===== src/rtl/mbisr_ctrl_pkg.sv =====
// Shared types for the MBISR repair-chain controller: command ops, FSM states
// and the default data word width.
package mbisr_ctrl_pkg;

    localparam int DEF_W = 32;

    typedef enum logic [1:0] {
        OP_LOAD          = 2'd0,
        OP_UNLOAD        = 2'd1,
        OP_UNLOAD_RECIRC = 2'd2
    } mbisr_op_e;

    typedef enum logic [1:0] {
        ST_IDLE    = 2'd0,
        ST_CAPTURE = 2'd1,
        ST_SHIFT   = 2'd2,
        ST_FLUSH   = 2'd3
    } mbisr_state_e;

    // The reserved encoding behaves as a plain unload.
    function automatic mbisr_op_e decode_op(input logic [1:0] raw);
        case (raw)
            2'd0:    return OP_LOAD;
            2'd2:    return OP_UNLOAD_RECIRC;
            default: return OP_UNLOAD;
        endcase
    endfunction

endpackage


===== src/rtl/mbisr_chain_ctrl_if.sv =====
// Command, load-word and unload-word handshakes between the repair-data
// engine (master) and the chain controller (slave).
interface mbisr_chain_ctrl_if #(
    parameter int W = mbisr_ctrl_pkg::DEF_W
);
    logic         cmd_valid;
    logic         cmd_ready;
    logic [1:0]   cmd_op;
    logic [W-1:0] wr_data;
    logic         wr_valid;
    logic         wr_ready;
    logic [W-1:0] rd_data;
    logic         rd_valid;
    logic         rd_ready;

    modport master (
        output cmd_valid, cmd_op, wr_data, wr_valid, rd_ready,
        input  cmd_ready, wr_ready, rd_data, rd_valid
    );

    modport slave (
        input  cmd_valid, cmd_op, wr_data, wr_valid, rd_ready,
        output cmd_ready, wr_ready, rd_data, rd_valid
    );
endinterface


===== src/rtl/mbisr_ctrl_wordbuf.sv =====
// W-bit serializer/deserializer: loaded words shift out from bit 0, unload
// bits are assembled at the running bit index and cleared per word.
module mbisr_ctrl_wordbuf #(
    parameter int W = 32
) (
    input  logic         CLK,
    input  logic         RSTB,
    input  logic         clr,
    input  logic         load,
    input  logic [W-1:0] load_data,
    input  logic         shift,
    input  logic         bit_in,
    input  logic         last,
    output logic         bit_out,
    output logic         full,
    output logic         at_last,
    output logic [W-1:0] word
);
    localparam int IW = (W > 1) ? $clog2(W) : 1;

    logic [W-1:0]  data;
    logic [IW-1:0] idx;

    assign at_last = (idx == IW'(W - 1));
    assign bit_out = data[idx];
    assign word    = data | (W'(bit_in) << idx);

    // A load on the cycle the final bit leaves takes priority over emptying.
    always_ff @(posedge CLK) begin
        if (!RSTB || clr) begin
            data <= '0;
            idx  <= '0;
            full <= 1'b0;
        end else if (load) begin
            data <= load_data;
            idx  <= '0;
            full <= 1'b1;
        end else if (shift) begin
            if (at_last || last) begin
                data <= '0;
                idx  <= '0;
                full <= 1'b0;
            end else begin
                data[idx] <= bit_in;
                idx       <= idx + IW'(1);
            end
        end
    end

endmodule


===== src/rtl/mbisr_chain_ctrl.sv =====
// MBISR repair-chain controller: loads words onto the scan chain or captures
// and unloads it (optionally recirculating), with stall-by-clock-enable.
module mbisr_chain_ctrl
    import mbisr_ctrl_pkg::*;
#(
    parameter int LEN = 26,
    parameter int W   = DEF_W
) (
    input  logic              CLK,
    input  logic              RSTB,
    mbisr_chain_ctrl_if.slave bus,
    output logic              chain_se,
    output logic              chain_si,
    output logic              chain_ce,
    input  logic              chain_so,
    output logic              busy,
    output logic              done
);
    localparam int CW = $clog2(LEN + 1);
    localparam logic [CW-1:0] LAST = CW'(LEN - 1);

    mbisr_state_e  state;
    mbisr_op_e     op;
    mbisr_op_e     op_in;
    logic [CW-1:0] cnt;
    logic [W-1:0]  rd_word;
    logic          rd_vld;
    logic          cmd_take, is_load, last_bit, word_end, shift, wr_fire;
    logic          buf_bit, buf_full, buf_at_last;
    logic [W-1:0]  buf_word;

    assign op_in    = decode_op(bus.cmd_op);
    assign cmd_take = (state == ST_IDLE) && bus.cmd_valid;
    assign is_load  = (op == OP_LOAD);
    assign last_bit = (cnt == LAST);
    assign word_end = buf_at_last || last_bit;

    // Chain pins depend only on registered state, so no handshake input can
    // glitch the ICG enable.
    always_comb begin
        chain_se = 1'b0;
        chain_ce = 1'b0;
        chain_si = 1'b0;
        case (state)
            ST_CAPTURE: chain_ce = 1'b1;
            ST_SHIFT: begin
                chain_se = 1'b1;
                if (is_load) begin
                    chain_ce = buf_full;
                    chain_si = buf_bit;
                end else begin
                    chain_ce = !(rd_vld && word_end);
                    chain_si = (op == OP_UNLOAD_RECIRC) && chain_so;
                end
            end
            default: ;
        endcase
    end

    assign shift        = (state == ST_SHIFT) && chain_ce;
    assign bus.wr_ready = (state == ST_SHIFT) && is_load &&
                          (!buf_full || (buf_at_last && !last_bit));
    assign wr_fire      = bus.wr_valid && bus.wr_ready;
    assign bus.cmd_ready = (state == ST_IDLE);
    assign busy          = (state != ST_IDLE);
    assign bus.rd_data   = rd_word;
    assign bus.rd_valid  = rd_vld;

    mbisr_ctrl_wordbuf #(.W(W)) u_buf (
        .CLK       (CLK),
        .RSTB      (RSTB),
        .clr       (cmd_take),
        .load      (wr_fire),
        .load_data (bus.wr_data),
        .shift     (shift),
        .bit_in    (chain_so),
        .last      (last_bit),
        .bit_out   (buf_bit),
        .full      (buf_full),
        .at_last   (buf_at_last),
        .word      (buf_word)
    );

    always_ff @(posedge CLK) begin
        if (!RSTB) begin
            state   <= ST_IDLE;
            op      <= OP_LOAD;
            cnt     <= '0;
            rd_word <= '0;
            rd_vld  <= 1'b0;
            done    <= 1'b0;
        end else begin
            done <= 1'b0;
            if (rd_vld && bus.rd_ready) rd_vld <= 1'b0;
            case (state)
                ST_IDLE: if (bus.cmd_valid) begin
                    op    <= op_in;
                    cnt   <= '0;
                    state <= (op_in == OP_LOAD) ? ST_SHIFT : ST_CAPTURE;
                end
                ST_CAPTURE: state <= ST_SHIFT;
                ST_SHIFT: if (shift) begin
                    cnt <= cnt + CW'(1);
                    if (!is_load && word_end) begin
                        rd_word <= buf_word;
                        rd_vld  <= 1'b1;
                    end
                    if (last_bit) begin
                        if (is_load) begin
                            state <= ST_IDLE;
                            done  <= 1'b1;
                        end else begin
                            state <= ST_FLUSH;
                        end
                    end
                end
                ST_FLUSH: if (!rd_vld || bus.rd_ready) begin
                    state <= ST_IDLE;
                    done  <= 1'b1;
                end
                default: state <= ST_IDLE;
            endcase
        end
    end

endmodule


===== src/flat_wrapper.sv =====
// flat-port wrapper written by rule: the top's interface ports become plain ports
module mbisr_chain_ctrl_flat import mbisr_ctrl_pkg::*;
#(
    parameter int LEN = 26,
    parameter int W   = DEF_W
)
  (CLK, RSTB, chain_se, chain_si, chain_ce, chain_so, busy, done, bus_cmd_valid, bus_cmd_op, bus_wr_data, bus_wr_valid, bus_rd_ready, bus_cmd_ready, bus_wr_ready, bus_rd_data, bus_rd_valid);
  mbisr_chain_ctrl_if #(.W(W)) bus_i ();
  input  logic CLK;
  input  logic RSTB;
  output logic chain_se;
  output logic chain_si;
  output logic chain_ce;
  input  logic chain_so;
  output logic busy;
  output logic done;
  input wire logic [$bits(bus_i.cmd_valid)-1:0] bus_cmd_valid;
  input wire logic [$bits(bus_i.cmd_op)-1:0] bus_cmd_op;
  input wire logic [$bits(bus_i.wr_data)-1:0] bus_wr_data;
  input wire logic [$bits(bus_i.wr_valid)-1:0] bus_wr_valid;
  input wire logic [$bits(bus_i.rd_ready)-1:0] bus_rd_ready;
  output wire logic [$bits(bus_i.cmd_ready)-1:0] bus_cmd_ready;
  output wire logic [$bits(bus_i.wr_ready)-1:0] bus_wr_ready;
  output wire logic [$bits(bus_i.rd_data)-1:0] bus_rd_data;
  output wire logic [$bits(bus_i.rd_valid)-1:0] bus_rd_valid;
  assign bus_i.cmd_valid = bus_cmd_valid;
  assign bus_i.cmd_op = bus_cmd_op;
  assign bus_i.wr_data = bus_wr_data;
  assign bus_i.wr_valid = bus_wr_valid;
  assign bus_i.rd_ready = bus_rd_ready;
  assign bus_cmd_ready = bus_i.cmd_ready;
  assign bus_wr_ready = bus_i.wr_ready;
  assign bus_rd_data = bus_i.rd_data;
  assign bus_rd_valid = bus_i.rd_valid;
  mbisr_chain_ctrl #(.LEN(LEN), .W(W)) u_core (.CLK(CLK), .RSTB(RSTB), .bus(bus_i), .chain_se(chain_se), .chain_si(chain_si), .chain_ce(chain_ce), .chain_so(chain_so), .busy(busy), .done(done));
endmodule

===== config.mk =====
export PLATFORM = asap7
export DESIGN_NAME = mbisr_chain_ctrl_flat
export DESIGN_NICKNAME = d
export VERILOG_FILES = /design/src/rtl/mbisr_ctrl_pkg.sv /design/src/rtl/mbisr_chain_ctrl_if.sv /design/src/rtl/mbisr_ctrl_wordbuf.sv /design/src/rtl/mbisr_chain_ctrl.sv /design/src/flat_wrapper.sv
export SDC_FILE = /design/constraint.sdc
export NUM_CORES = 1
export LEC_CHECK = 0
export ABC_CLOCK_PERIOD_IN_PS = 1198
export BUFFER_PORTS_ARGS = -buffer_cell BUFx4_ASAP7_75t_R
export CAP_MARGIN = 20
export CORE_MARGIN = 1
export CORE_UTILIZATION = 55
export CORNER = TC
export DETAILED_ROUTE_END_ITERATION = 6
export PLACE_DENSITY_LB_ADDON = 0.1
export SYNTH_ARGS = -nofsm -noshare
export SYNTH_HDL_FRONTEND = slang
export SYNTH_HIERARCHICAL = 1
export SYNTH_MINIMUM_KEEP_SIZE = 0
export SYNTH_SLANG_ARGS = --single-unit

===== constraint.sdc =====
# times in ps, capacitances in fF
create_clock -name CLK -period 1198 [get_ports CLK]
set_clock_uncertainty 15 [all_clocks]
set_input_delay 239.6 -clock CLK [delete_from_list [all_inputs] [get_ports CLK]]
set_output_delay 239.6 -clock CLK [all_outputs]
set_load 3 [all_outputs]

# ---- Yosys cells after proc, flatten, opt, wreduce, memory -nomap -nowiden
# Index checks and enable logic that the tools add are counted.
dict set report totals {
  input_bits 40
  mem_bits_rw 0
  register_bits 81
  out_inout_bits 40
  memories 0
  romBits 0
  wordCells 98
  latch_bits 0
}
dict set report classes {
  div 0
  n_shift 1
  eq_ne 11
  n_bitwise 1
  n_reduce_logical 35
  n_mux 37
  n_addsub 2
  mul 0
  magnitude_cmp 2
}
# op count
set op_table {}
lappend op_table {{32-bit two-way mux} 3}
lappend op_table {{32-bit bitwise mux} 1}
lappend op_table {{32-bit bitwise OR} 1}
lappend op_table {{1-bit by 5-bit << shifter with 32-bit output} 1}
lappend op_table {{1-bit two-way mux} 17}
lappend op_table {{5-bit two-way mux} 3}
lappend op_table {{2-bit two-way mux} 6}
lappend op_table {{1-bit logical AND} 11}
lappend op_table {{5-bit by 1-bit adder with 5-bit output, second input constant} 2}
lappend op_table {{5-bit == test, second input constant} 2}
lappend op_table {{5-bit case mux with 2 select lines} 1}
lappend op_table {{2-bit == test, second input constant} 4}
lappend op_table {{2-bit logical NOT} 4}
lappend op_table {{2-bit case mux with 4 select lines} 1}
lappend op_table {{2-bit nonzero test} 4}
lappend op_table {{1-bit logical NOT} 6}
lappend op_table {{5-bit by 6-bit < comparator with 1-bit output, second input constant} 1}
lappend op_table {{2-bit by 1-bit inequality test with 1-bit output, second input constant} 3}
lappend op_table {{3-bit AND reduction} 2}
lappend op_table {{1-bit binary-select mux with 5-bit select} 1}
lappend op_table {{1-bit demux with 5-bit select} 1}
lappend op_table {{5-bit by 1-bit greater-or-equal comparator with 1-bit output, second input constant} 1}
lappend op_table {{1-bit logical OR} 4}
lappend op_table {{1-bit case mux with 2 select lines} 2}
lappend op_table {{6 further kinds} 7}

# ---- Longest topological paths before layout
# Gate-level depths: netlist of run 1.
dict set report logic_depth {
  depth_word 9
  ltp_mapped 14
  ltp_nobuf 11
}

# ---- By module
# Netlist of run 1, hierarchy kept.
# mod seq_area_each_um2 cells_per_inst n_inst area_per_inst_um2
set modules_own_cells {}
lappend modules_own_cells {mbisr_ctrl_wordbuf 11.081 429 1 48.726}
lappend modules_own_cells {mbisr_chain_ctrl 12.539 231 1 29.583}

# ---- Worst setup path after synthesis of run 1
# No wires, ideal clock.
dict set report synth_path {
  kind {reg-to-output}
  start {register u_core.u_buf.idx[1]}
  end {output port chain_si}
  stages_incl_launch_ff 10
  required_ps 943.4
  t_arrival_ps 303.5
  path_buffers 2
  slack_ps 639.9
  path_cell_list {DFFHQNx1 BUFx12f BUFx12f OA211x2 OA21x2 OR4x1 OR4x1 AND2x2 AO21x1 AND3x1}
}
dict set report synth_between {
  elab_chain_len 4
}
# element line_no
set synth_rtl {}
lappend synth_rtl {{start, declared} mbisr_ctrl_wordbuf.sv:22} ;# logic [IW-1:0] idx;
lappend synth_rtl {{start signal, assigned} mbisr_ctrl_wordbuf.sv:45} ;# idx <= idx + IW'(1);
lappend synth_rtl {{1-bit binary-select mux with 5-bit select} mbisr_ctrl_wordbuf.sv:25} ;# assign bit_out = data[idx];
lappend synth_rtl {{1-bit two-way mux (not written as such)} mbisr_ctrl_wordbuf.sv:25}
lappend synth_rtl {{net u_core.buf_bit} mbisr_chain_ctrl.sv:29} ;# logic buf_bit, buf_full, buf_at_last;
lappend synth_rtl {{1-bit two-way mux} mbisr_chain_ctrl.sv:48} ;# if (is_load) begin
lappend synth_rtl {{1-bit two-way mux} mbisr_chain_ctrl.sv:44} ;# case (state)
lappend synth_rtl {{end, declared} flat_wrapper.sv:12} ;# output logic chain_si;
# The timed path passes the listed nets, and every way through them passes these cells. The select of a mux whose other input is x is not followed.

# ---- Worst setup path in the final report of run 1
# Same ends and word-level chain as after synthesis.

==> impl_metrics.py, run 1 <==
metrics = {
    "status": {
        "status": "finished, final reports clean",
    },
    "critical_path": {
        "critPathMaxFanout": 33,
        "cp-start-kind": "flop",
        "cp_top_family": "buffers and inverters",
        "end_kind": "output pin",
        "critPathArrivalTime_ps": 501,
        "path_class": "reg2out",
        "cpPeakStageDelay_ps": 107,
        "startpoint": "u_core/u_buf/idx[1]$_SDFFE_PP0P_",
        "critPathBufInv": 3,
        "r2r_end": "u_core/u_buf/data[10]$_SDFFE_PP0P_",
        "crit_chain": "BUFx3 > INVx1 > OA211x2 > OA21x2 > OR4x1 > AND2x2 > AO21x1 > AND3x1 > BUFx4",
        "critPathCapture": "chain_si",
        "cp.required_ps": 943,
        "r2r_slack_ps": 541,
        "r2r_start": "u_core/u_buf/idx[0]$_SDFFE_PP0P_",
        "rr_worst_depth": 11,
        "critPathSlowestCell": "DFFHQNx1",
        "path_depth": 9,
    },
    "worst_hold_path": {
        "hp-class": "reg2reg",
        "worstHoldStart": "u_core/u_buf/data[19]$_SDFFE_PP0P_",
    },
    "placement": {
        "postPlaceCellArea_sq_um": 83.81,
        "post-dp-hpwl_um": 1324,
        "gp_congestion": 0.6164,
        "placed_cells": 776,
        "port_buffers": 79,
        "dp_slack_ps": 517.3,
    },
    "timing": {
        "worstMarginPinSlew_ps": 220.7,
        "rsz0062_at_grt": "no",
        "fin_crit_ps": 755.6,
        "maxSlewHeadroom_pct": 31.04,
        "timing.final.ws_setup_ps": 442.4,
        "fin_hold_ws_ps": 51.02,
        "fmax_ghz": 1.323,
        "hold_violations": 0,
        "fin_tns_setup_ps": 0,
        "min_period_over_period_pct": 63.08,
        "drv_slew": 0,
        "setup_viol": 0,
    },
    "floorplanning": {
        "die_h_um": 13.93,
        "die_w_um": 13.93,
        "dieArea_sq_um": 194.1,
        "rows": 43,
        "ios": 80,
        "coreArea_sq_um": 137.9,
        "initial_core_util_pct": 56.78,
    },
    "yosys": {
        "synthSimpleGateAreaFrac_pct": 27.26,
        "synth-seq-area-share_pct": 30.16,
        "syn_nets": 700,
        "synth_xor_area_share_pct": 0.4096,
        "synth_seq_cells": 81,
        "synth.top_cell.area_share_pct": 30.16,
        "yosysUniqueCellTypes": 34,
        "avgSynthCellArea_sq_um": 0.1186,
        "synthCells": 660,
        "synth_adder_area_share_pct": 0,
        "ys.warnings.count": 34,
        "async_flop_share_pct": 0,
        "synth.area.top_cells": "DFFHQNx1, NAND2x1, OA211x2, AND3x1, INVx1",
        "synth-compound-area-share_pct": 30.78,
        "synthFlopType": "DFFHQNx1",
        "syn-cell-area_sq_um": 78.31,
        "synth_comb_area_leader": "compound AO/OA/AOI/OAI gates",
        "yosys.area.top_type": "DFFHQNx1",
    },
    "final_layout": {
        "area_growth_pct": 10.17,
        "num_antenna_cells": 0,
        "drive_above_1_share_pct": 32.29,
        "final_cell_area_sq_um": 86.27,
        "finalNonFillerCells": 792,
        "final_nets": 741,
        "fillers": 799,
    },
    "grt": {
        "grt_use_m2_pct": 29.13,
        "grt_use_total_pct": 11.60,
        "grt-ovfl-total": 0,
        "grt_pass1_wl_um": 2847,
        "use_m3_pct": 20.74,
        "grt_max_degree": 66,
        "top_usage_layer": "M2",
        "use_m4_pct": 3.160,
        "grt_pass1_vias": 5464,
    },
    "detailed_routing": {
        "post-route-drc-count": 0,
        "viasPerCell": 7.920,
        "first_pass_iters": 4,
        "ant_nets": 0,
        "drt_iter0_markers": 183,
        "vias": 6273,
        "avgRoutedWirePerCell_um": 2.324,
        "routed_wl_um": 1841,
    },
    "pwr": {
        "p_per_area_nw_per_um2": 2463,
        "p_leak_nw": 88.87,
        "peakVddDrop_uv": 940.1,
    },
    "clocking": {
        "cts_resized": 0,
        "ctsLongestPathBuffers": 2,
        "cts_setup_buffers": 0,
        "root_buffer": "BUFx4",
        "h-tree-depth": 3,
        "insertion_delay_ps": 66,
        "cts_inserted_buffers": 9,
        "clk_pin_slew_ps": 27,
        "cts_hold_buf": 0,
        "cts.sinks": 81,
        "cts_tree": "done",
    },
    "run": {
        "maxCapViolations": 0,
    },
}
cell families after synthesis:
logic type      after synthesis
compound gates              208
simple gates                235
flops                        81
buf+inv                     134
xor+xnor                      2
how the worst min path moves through the flow:
stage | slack, ps | cells past startpoint | end
floorplan | 49 | 2 | u_core/u_buf/data[11]$_SDFFE_PP0P_
global placement | 50 | 2 | u_core/u_buf/data[11]$_SDFFE_PP0P_
detailed placement | 51 | 2 | u_core/u_buf/data[15]$_SDFFE_PP0P_
CTS | 50 | 2 | u_core/u_buf/data[19]$_SDFFE_PP0P_
global route | 53 | 2 | u_core/u_buf/data[19]$_SDFFE_PP0P_
finish | 51 | 2 | u_core/u_buf/data[19]$_SDFFE_PP0P_
metal layers:
layer	vias up	wire length, um
M1	2406	-
M4	65	196
M7	-	0
M3	470	822
M2	3332	755
M5	0	67
M6	0	0
layout by cell type (no fill, tap or decap):
| cell type | count |
|---|---|
| AND3x2 | 2 |
| AO31x2 | 1 |
| NOR3x1 | 2 |
| AOI21x1 | 11 |
| OR4x1 | 10 |
| BUFx4 | 88 |
| NAND2x2 | 1 |
| OAI21x1 | 30 |
| OA211x2 | 59 |
| INVx2 | 3 |
| AND5x1 | 7 |
| AND3x1 | 61 |
| OR3x2 | 1 |
| AOI211x1 | 4 |
| NOR2x2 | 2 |
| AO21x1 | 39 |
| XNOR2x2 | 2 |
| OA21x2 | 32 |
| OA31x2 | 4 |
| AND2x2 | 19 |
| INVx6 | 1 |
| DFFHQNx1 | 81 |
| AO22x1 | 1 |
| AND4x1 | 5 |
| NAND2x1 | 82 |
| INVx1 | 80 |
| NOR2x1 | 11 |
| INVx3 | 2 |
| OR3x1 | 27 |
| OR2x2 | 5 |
| BUFx3 | 2 |
| BUFx24 | 2 |
| AO32x1 | 4 |
| AO221x1 | 23 |
| BUFx10 | 2 |
cell usage after synthesis (3+ instances only):
cell and count:
INVx2 3, OA211x2 59, NAND2x1 82, INVx1 80, OR3x1 27, OAI21x1 30, AOI21x1 11, DFFHQNx1 81
BUFx12f 4, AOI211x1 4, OR4x1 10, AO21x1 39, AND3x1 61, BUFx6f 6, BUFx2 26, AND5x1 7
AND2x2 19, NOR2x1 11, AO32x1 4, AO221x1 23, OR2x2 5, OA21x2 32, AND4x1 5, BUFx4f 4
OA31x2 4, BUFx3 11
power by group:
part / internal [W] / switching, W
sequential: 0.0000861 / 0.00000567
clock: 0.0000383 / 0.0000302
combinational: 0.0000254 / 0.0000267
total: 0.000150 / 0.0000626
worst min-delay path, cell delays in order, from the launching register on:
cell	delay [ps]
DFFHQNx1	56
NAND2x1	10
AND3x1	16
sequential cells by signal, summed over array words and instances, names as in the netlist:
name,cells
u_core/bus.rd_data,32
u_core/u_buf/data,32
u_core/cnt,5
u_core/u_buf/idx,5
u_core/op,2
u_core/state,2
u_core/bus.rd_valid,1
u_core/done,1
u_core/u_buf/full,1
stage by stage:
stage	util [%]	total power [W]
floorplan	-	0.0001376
detailed placement	60.76	0.0001467
CTS	62.55	0.0002120
global placement	60.76	0.0001464
finish	62.55	0.0002124
global route	62.55	0.0002174
cell type report:
cell class | instances | area, sq um | area share, %
Clock buffer | 13 | 2.202 | 2.552
Clock inverter | 3 | 0.2624 | 0.3042
Timing Repair Buffer | 81 | 8.238 | 9.549
Multi-Input combinational cell | 445 | 45.77 | 53.05
Sequential cell | 81 | 23.62 | 27.38
Tap cell | 86 | 2.508 | 2.907
Inverter | 83 | 3.674 | 4.259
Note: power is estimated with default switching activity, not from simulation.
==> run 2: changes to the inputs <==
Settings changed: ABC_CLOCK_PERIOD_IN_PS 1198 to 740.
Clock period 1198 ps to 740 ps, I/O delays scaled along.
==> impl_metrics.py, run 2 (synthesis results as in run 1) <==
metrics = {
    "floorplanning": {
        "rows": 43,
        "ios": 80,
        "die_w_um": 13.93,
        "initial_core_util_pct": 56.78,
        "dieArea_sq_um": 194.1,
        "coreArea_sq_um": 137.9,
        "die_h_um": 13.93,
    },
    "critical_path": {
        "rr_worst_depth": 9,
        "path_class": "reg2out",
        "r2r_slack_ps": 166,
        "critPathSlowestCell": "DFFHQNx1",
        "critPathMaxFanout": 22,
        "critPathArrivalTime_ps": 501,
        "critPathCapture": "chain_si",
        "cp-start-kind": "flop",
        "startpoint": "u_core/u_buf/idx[0]$_SDFFE_PP0P_",
        "cpPeakStageDelay_ps": 127,
        "r2r_end": "u_core/u_buf/data[23]$_SDFFE_PP0P_",
        "crit_chain": "INVx2 > OA211x2 > OA21x2 > OR4x1 > OR4x1 > AND2x2 > AO21x1 > AND3x1 > BUFx4",
        "end_kind": "output pin",
        "cpMostUsedCell": "OR4x1",
        "r2r_start": "u_core/u_buf/idx[0]$_SDFFE_PP0P_",
        "cp.required_ps": 577,
    },
    "status": {
        "status": "finished, final reports clean",
    },
    "timing": {
        "fmax_ghz": 1.506,
        "fin_crit_ps": 663.9,
        "setup_viol": 0,
        "rsz0062_at_grt": "no",
        "timing.final.ws_setup_ps": 76.13,
        "hold_violations": 0,
        "maxSlewHeadroom_pct": 34.00,
        "drv_slew": 0,
        "min_period_over_period_pct": 89.71,
        "fin_tns_setup_ps": 0,
        "worstMarginPinSlew_ps": 211.2,
    },
    "run": {
        "maxCapViolations": 0,
    },
    "final_layout": {
        "finalNonFillerCells": 793,
        "num_antenna_cells": 0,
        "fillers": 769,
        "final_nets": 743,
        "layout_common_cells": "BUFx4, NAND2x1, DFFHQNx1",
        "area_growth_pct": 9.924,
        "mostFrequentLayoutCell": "BUFx4",
        "multi_input_area_sq_um": 45.77,
        "drive_above_1_share_pct": 32.39,
        "register_area_sq_um": 23.62,
    },
    "placement": {
        "port_buffers": 79,
        "post-dp-hpwl_um": 1352,
        "dp_slack_ps": 155.6,
        "gp_congestion": 0.6099,
        "placed_cells": 778,
    },
    "grt": {
        "grt-ovfl-total": 0,
        "grt_use_total_pct": 11.64,
        "grt_pass1_wl_um": 2887,
        "grt_pass1_vias": 5522,
        "grt_max_degree": 46,
    },
    "detailed_routing": {
        "routed_wl_um": 1857,
        "vias": 6388,
        "wl_m3_um": 827,
        "wl_m2_um": 737,
        "avgRoutedWirePerCell_um": 2.342,
        "wl_m4_um": 223,
        "viasPerCell": 8.055,
        "drt_iter0_markers": 228,
        "post-route-drc-count": 0,
        "ant_nets": 0,
        "first_pass_iters": 4,
    },
    "clocking": {
        "cts_inserted_buffers": 9,
        "cts_setup_buffers": 0,
        "cts_hold_buf": 0,
        "h-tree-depth": 3,
        "insertion_delay_ps": 65,
        "cts_resized": 0,
        "cts_tree": "done",
        "ctsLongestPathBuffers": 2,
        "root_buffer": "BUFx4",
        "clk_pin_slew_ps": 26,
        "cts.sinks": 81,
    },
    "pwr": {
        "p_leak_nw": 88.77,
        "p_per_area_nw_per_um2": 3811,
        "peakVddDrop_uv": 1678,
    },
    "worst_hold_path": {
        "hp-class": "reg2reg",
    },
}
## run 2: changes by cell type in the layout (fill, tap and decap cells not counted), sizes merged
cell  change
BUF       +4
INV       -3
## run 2: critical path, delay by kind of cell (launching register included)
| family | cells | cell delay, ps |
|---|---|---|
| AO/OA/AOI/OAI | 3 | 105 |
| buffers and inverters | 2 | 82 |
| flip-flops | 1 | 127 |
| AND/OR/NAND/NOR | 4 | 118 |
## run 2: cell type report
class	count	area share (%)
multi-input combinational	445	53.17
clock buffer	15	2.304
inverter	83	4.268
timing repair buffer	83	9.909
sequential	81	27.44
tap	86	2.913
## run 2: layer usage
layer / global-route usage, % / part of all wire [%] / vias up
M4: 2.585 / 12 / 70
M2: 30.21 / 40 / 3345
M1: - / - / 2409
M7: 0 / 0 / -
M6: 0 / 0 / 0
M3: 20.74 / 45 / 564
M5: 3.489 / 3.7 / 0
## run 2: metrics by stage
stage / hold WS [ps] / util, % / total power [W] / instance area, sq um
after detailed placement: 50.25 / 60.97 / 0.0002381 / 84.10
after global placement: 50.51 / 60.97 / 0.0002374 / 84.10
after floorplan: 48.90 / - / 0.0002227 / 78.31
after global routing: 53.49 / 62.41 / 0.0003363 / 86.08
after CTS: 51.44 / 62.41 / 0.0003271 / 86.08
final: 51.77 / 62.41 / 0.0003280 / 86.08
## run 2: worst min path at each step
| stage | startpoint | endpoint | slack [ps] | cells after the start |
|---|---|---|---|---|
| after floorplan | u_core/u_buf/data[11]$_SDFFE_PP0P_ | u_core/u_buf/data[11]$_SDFFE_PP0P_ | 49 | 2 |
| after global placement | u_core/u_buf/data[23]$_SDFFE_PP0P_ | u_core/u_buf/data[23]$_SDFFE_PP0P_ | 51 | 2 |
| after detailed placement | u_core/u_buf/data[23]$_SDFFE_PP0P_ | u_core/u_buf/data[23]$_SDFFE_PP0P_ | 50 | 2 |
| after CTS | u_core/u_buf/data[23]$_SDFFE_PP0P_ | u_core/u_buf/data[23]$_SDFFE_PP0P_ | 51 | 2 |
| after global routing | u_core/u_buf/data[11]$_SDFFE_PP0P_ | u_core/u_buf/data[11]$_SDFFE_PP0P_ | 53 | 2 |
| final | u_core/u_buf/data[11]$_SDFFE_PP0P_ | u_core/u_buf/data[11]$_SDFFE_PP0P_ | 52 | 2 |
## run 2: where the power goes
group | total [W] | internal [W] | switching [W]
sequential | 0.000149 | 0.000139 | 0.00000920
clock | 0.0000946 | 0.0000496 | 0.0000450
combinational | 0.0000848 | 0.0000414 | 0.0000433
==> run 3: changes to the inputs <==
Settings changed: CORE_MARGIN 1 to 1.2.
==> impl_metrics.py, run 3 (synthesis results as in run 1) <==
metrics = {
    "placement": {
        "placed_cells": 778,
        "gp_congestion": 0.6082,
        "post-dp-hpwl_um": 1356,
        "port_buffers": 79,
    },
    "final_layout": {
        "layout_common_cells": "BUFx4, NAND2x1, DFFHQNx1",
        "area_growth_pct": 10.05,
        "finalNonFillerCells": 794,
        "register_area_sq_um": 23.62,
        "fillers": 798,
        "final_nets": 743,
        "mostFrequentLayoutCell": "BUFx4",
        "multi_input_area_sq_um": 45.77,
        "num_antenna_cells": 0,
        "drive_above_1_share_pct": 32.49,
    },
    "floorplanning": {
        "coreArea_sq_um": 137.9,
        "rows": 43,
        "die_h_um": 14.33,
        "die_w_um": 14.33,
        "dieArea_sq_um": 205.4,
        "ios": 80,
        "initial_core_util_pct": 56.78,
    },
    "pwr": {
        "p_per_area_nw_per_um2": 3865,
        "peakVddDrop_uv": 1604,
        "p_leak_nw": 88.82,
    },
    "clocking": {
        "h-tree-depth": 3,
        "cts_setup_buffers": 0,
        "cts_hold_buf": 0,
        "clk_pin_slew_ps": 25,
        "root_buffer": "BUFx4",
        "cts_tree": "done",
        "cts_inserted_buffers": 9,
        "insertion_delay_ps": 66,
        "cts.sinks": 81,
        "ctsLongestPathBuffers": 2,
        "cts_resized": 0,
    },
    "timing": {
        "drv_slew": 0,
        "fin_crit_ps": 659.3,
        "min_period_over_period_pct": 89.10,
        "fmax_ghz": 1.517,
        "hold_violations": 0,
        "setup_viol": 0,
        "worstMarginPinSlew_ps": 203.3,
        "fin_tns_setup_ps": 0,
        "rsz0062_at_grt": "no",
        "maxSlewHeadroom_pct": 36.46,
    },
    "detailed_routing": {
        "routed_wl_um": 1871,
        "vias": 6302,
        "viasPerCell": 7.937,
        "drt_iter0_markers": 233,
        "avgRoutedWirePerCell_um": 2.356,
        "ant_nets": 0,
        "post-route-drc-count": 0,
        "first_pass_iters": 5,
    },
    "critical_path": {
        "critPathArrivalTime_ps": 496,
        "cp_top_family": "flip-flops",
        "cpMostUsedCell": "OR4x1",
        "critPathBufInv": 2,
        "path_class": "reg2out",
        "cp.required_ps": 577,
        "cp-start-kind": "flop",
        "critPathMaxFanout": 22,
        "cpPeakStageDelay_ps": 125,
        "critPathSlowestCell": "DFFHQNx1",
        "end_kind": "output pin",
        "crit_chain": "INVx2 > OA211x2 > OA21x2 > OR4x1 > OR4x1 > AND2x2 > AO21x1 > AND3x1 > BUFx4",
    },
    "grt": {
        "top_usage_layer": "M2",
        "grt_pass1_wl_um": 2908,
        "grt-ovfl-total": 0,
        "grt_use_total_pct": 10.89,
        "grt_use_m2_pct": 27.58,
        "use_m3_pct": 19.94,
        "grt_pass1_vias": 5567,
        "use_m4_pct": 2.577,
        "grt_max_degree": 49,
    },
    "run": {
        "maxCapViolations": 0,
    },
    "worst_hold_path": {
        "hp-class": "reg2reg",
    },
    "status": {
        "status": "finished, final reports clean",
    },
}
## run 3: cell count changes in the layout (fill, tap and decap cells not counted), sizes merged
cell,delta
BUF,-1
INV,+2
## run 3: layout make-up
| type | instances | area share [%] |
|---|---|---|
| Multi-Input combinational cell | 445 | 53.10 |
| Sequential cell | 81 | 27.41 |
| Timing Repair Buffer | 83 | 9.829 |
| Inverter | 83 | 4.263 |
| Tap cell | 86 | 2.910 |
| Clock buffer | 14 | 2.318 |
| Clock inverter | 2 | 0.1692 |
## run 3: tightest hold or removal path: stages, from the launching register on
cell and delay, ps:
DFFHQNx1 55, NAND2x1 10, AND3x1 16
## run 3: metrics by stage
stage / util [%] / instance area (sq um) / power [W] / worst slack, ps / hold slack, ps
2_1_floorplan: - / 78.31 / 0.0002227 / 273.5 / 48.90
3_5_place_dp: 60.93 / 84.04 / 0.0002383 / 159.3 / 50.38
5_1_grt: 62.48 / 86.18 / 0.0003414 / 66.19 / 53.84
6_report: 62.48 / 86.18 / 0.0003331 / 80.68 / 51.17
3_3_place_gp: 60.93 / 84.04 / 0.0002375 / 168.7 / 50.65
4_1_cts: 62.48 / 86.18 / 0.0003329 / 85.66 / 50.93
## run 3: routing by layer
layer / up-vias / routed length, um
M7: - / 0
M6: 0 / 0
M5: 0 / 52
M4: 51 / 200
M3: 485 / 862
M2: 3356 / 756
M1: 2410 / -
## run 3: worst paths after layout
kind / start / endpoint / slack (ps) / cells past startpoint
worst max-delay path: u_core/u_buf/idx[0]$_SDFFE_PP0P_ / chain_si / 81 / 9
worst min-delay path: u_core/u_buf/data[15]$_SDFFE_PP0P_ / u_core/u_buf/data[15]$_SDFFE_PP0P_ / 51 / 2
worst min register to register: u_core/u_buf/data[15]$_SDFFE_PP0P_ / u_core/u_buf/data[15]$_SDFFE_PP0P_ / 51 / 2
worst max register to register: u_core/u_buf/idx[0]$_SDFFE_PP0P_ / u_core/u_buf/data[15]$_SDFFE_PP0P_ / 168 / 9
## run 3: where the power goes
part           internal [W]  switching, W  total [W]
combinational     0.0000414     0.0000434  0.0000849
sequential         0.000139    0.00000919   0.000149
clock             0.0000525     0.0000471  0.0000996
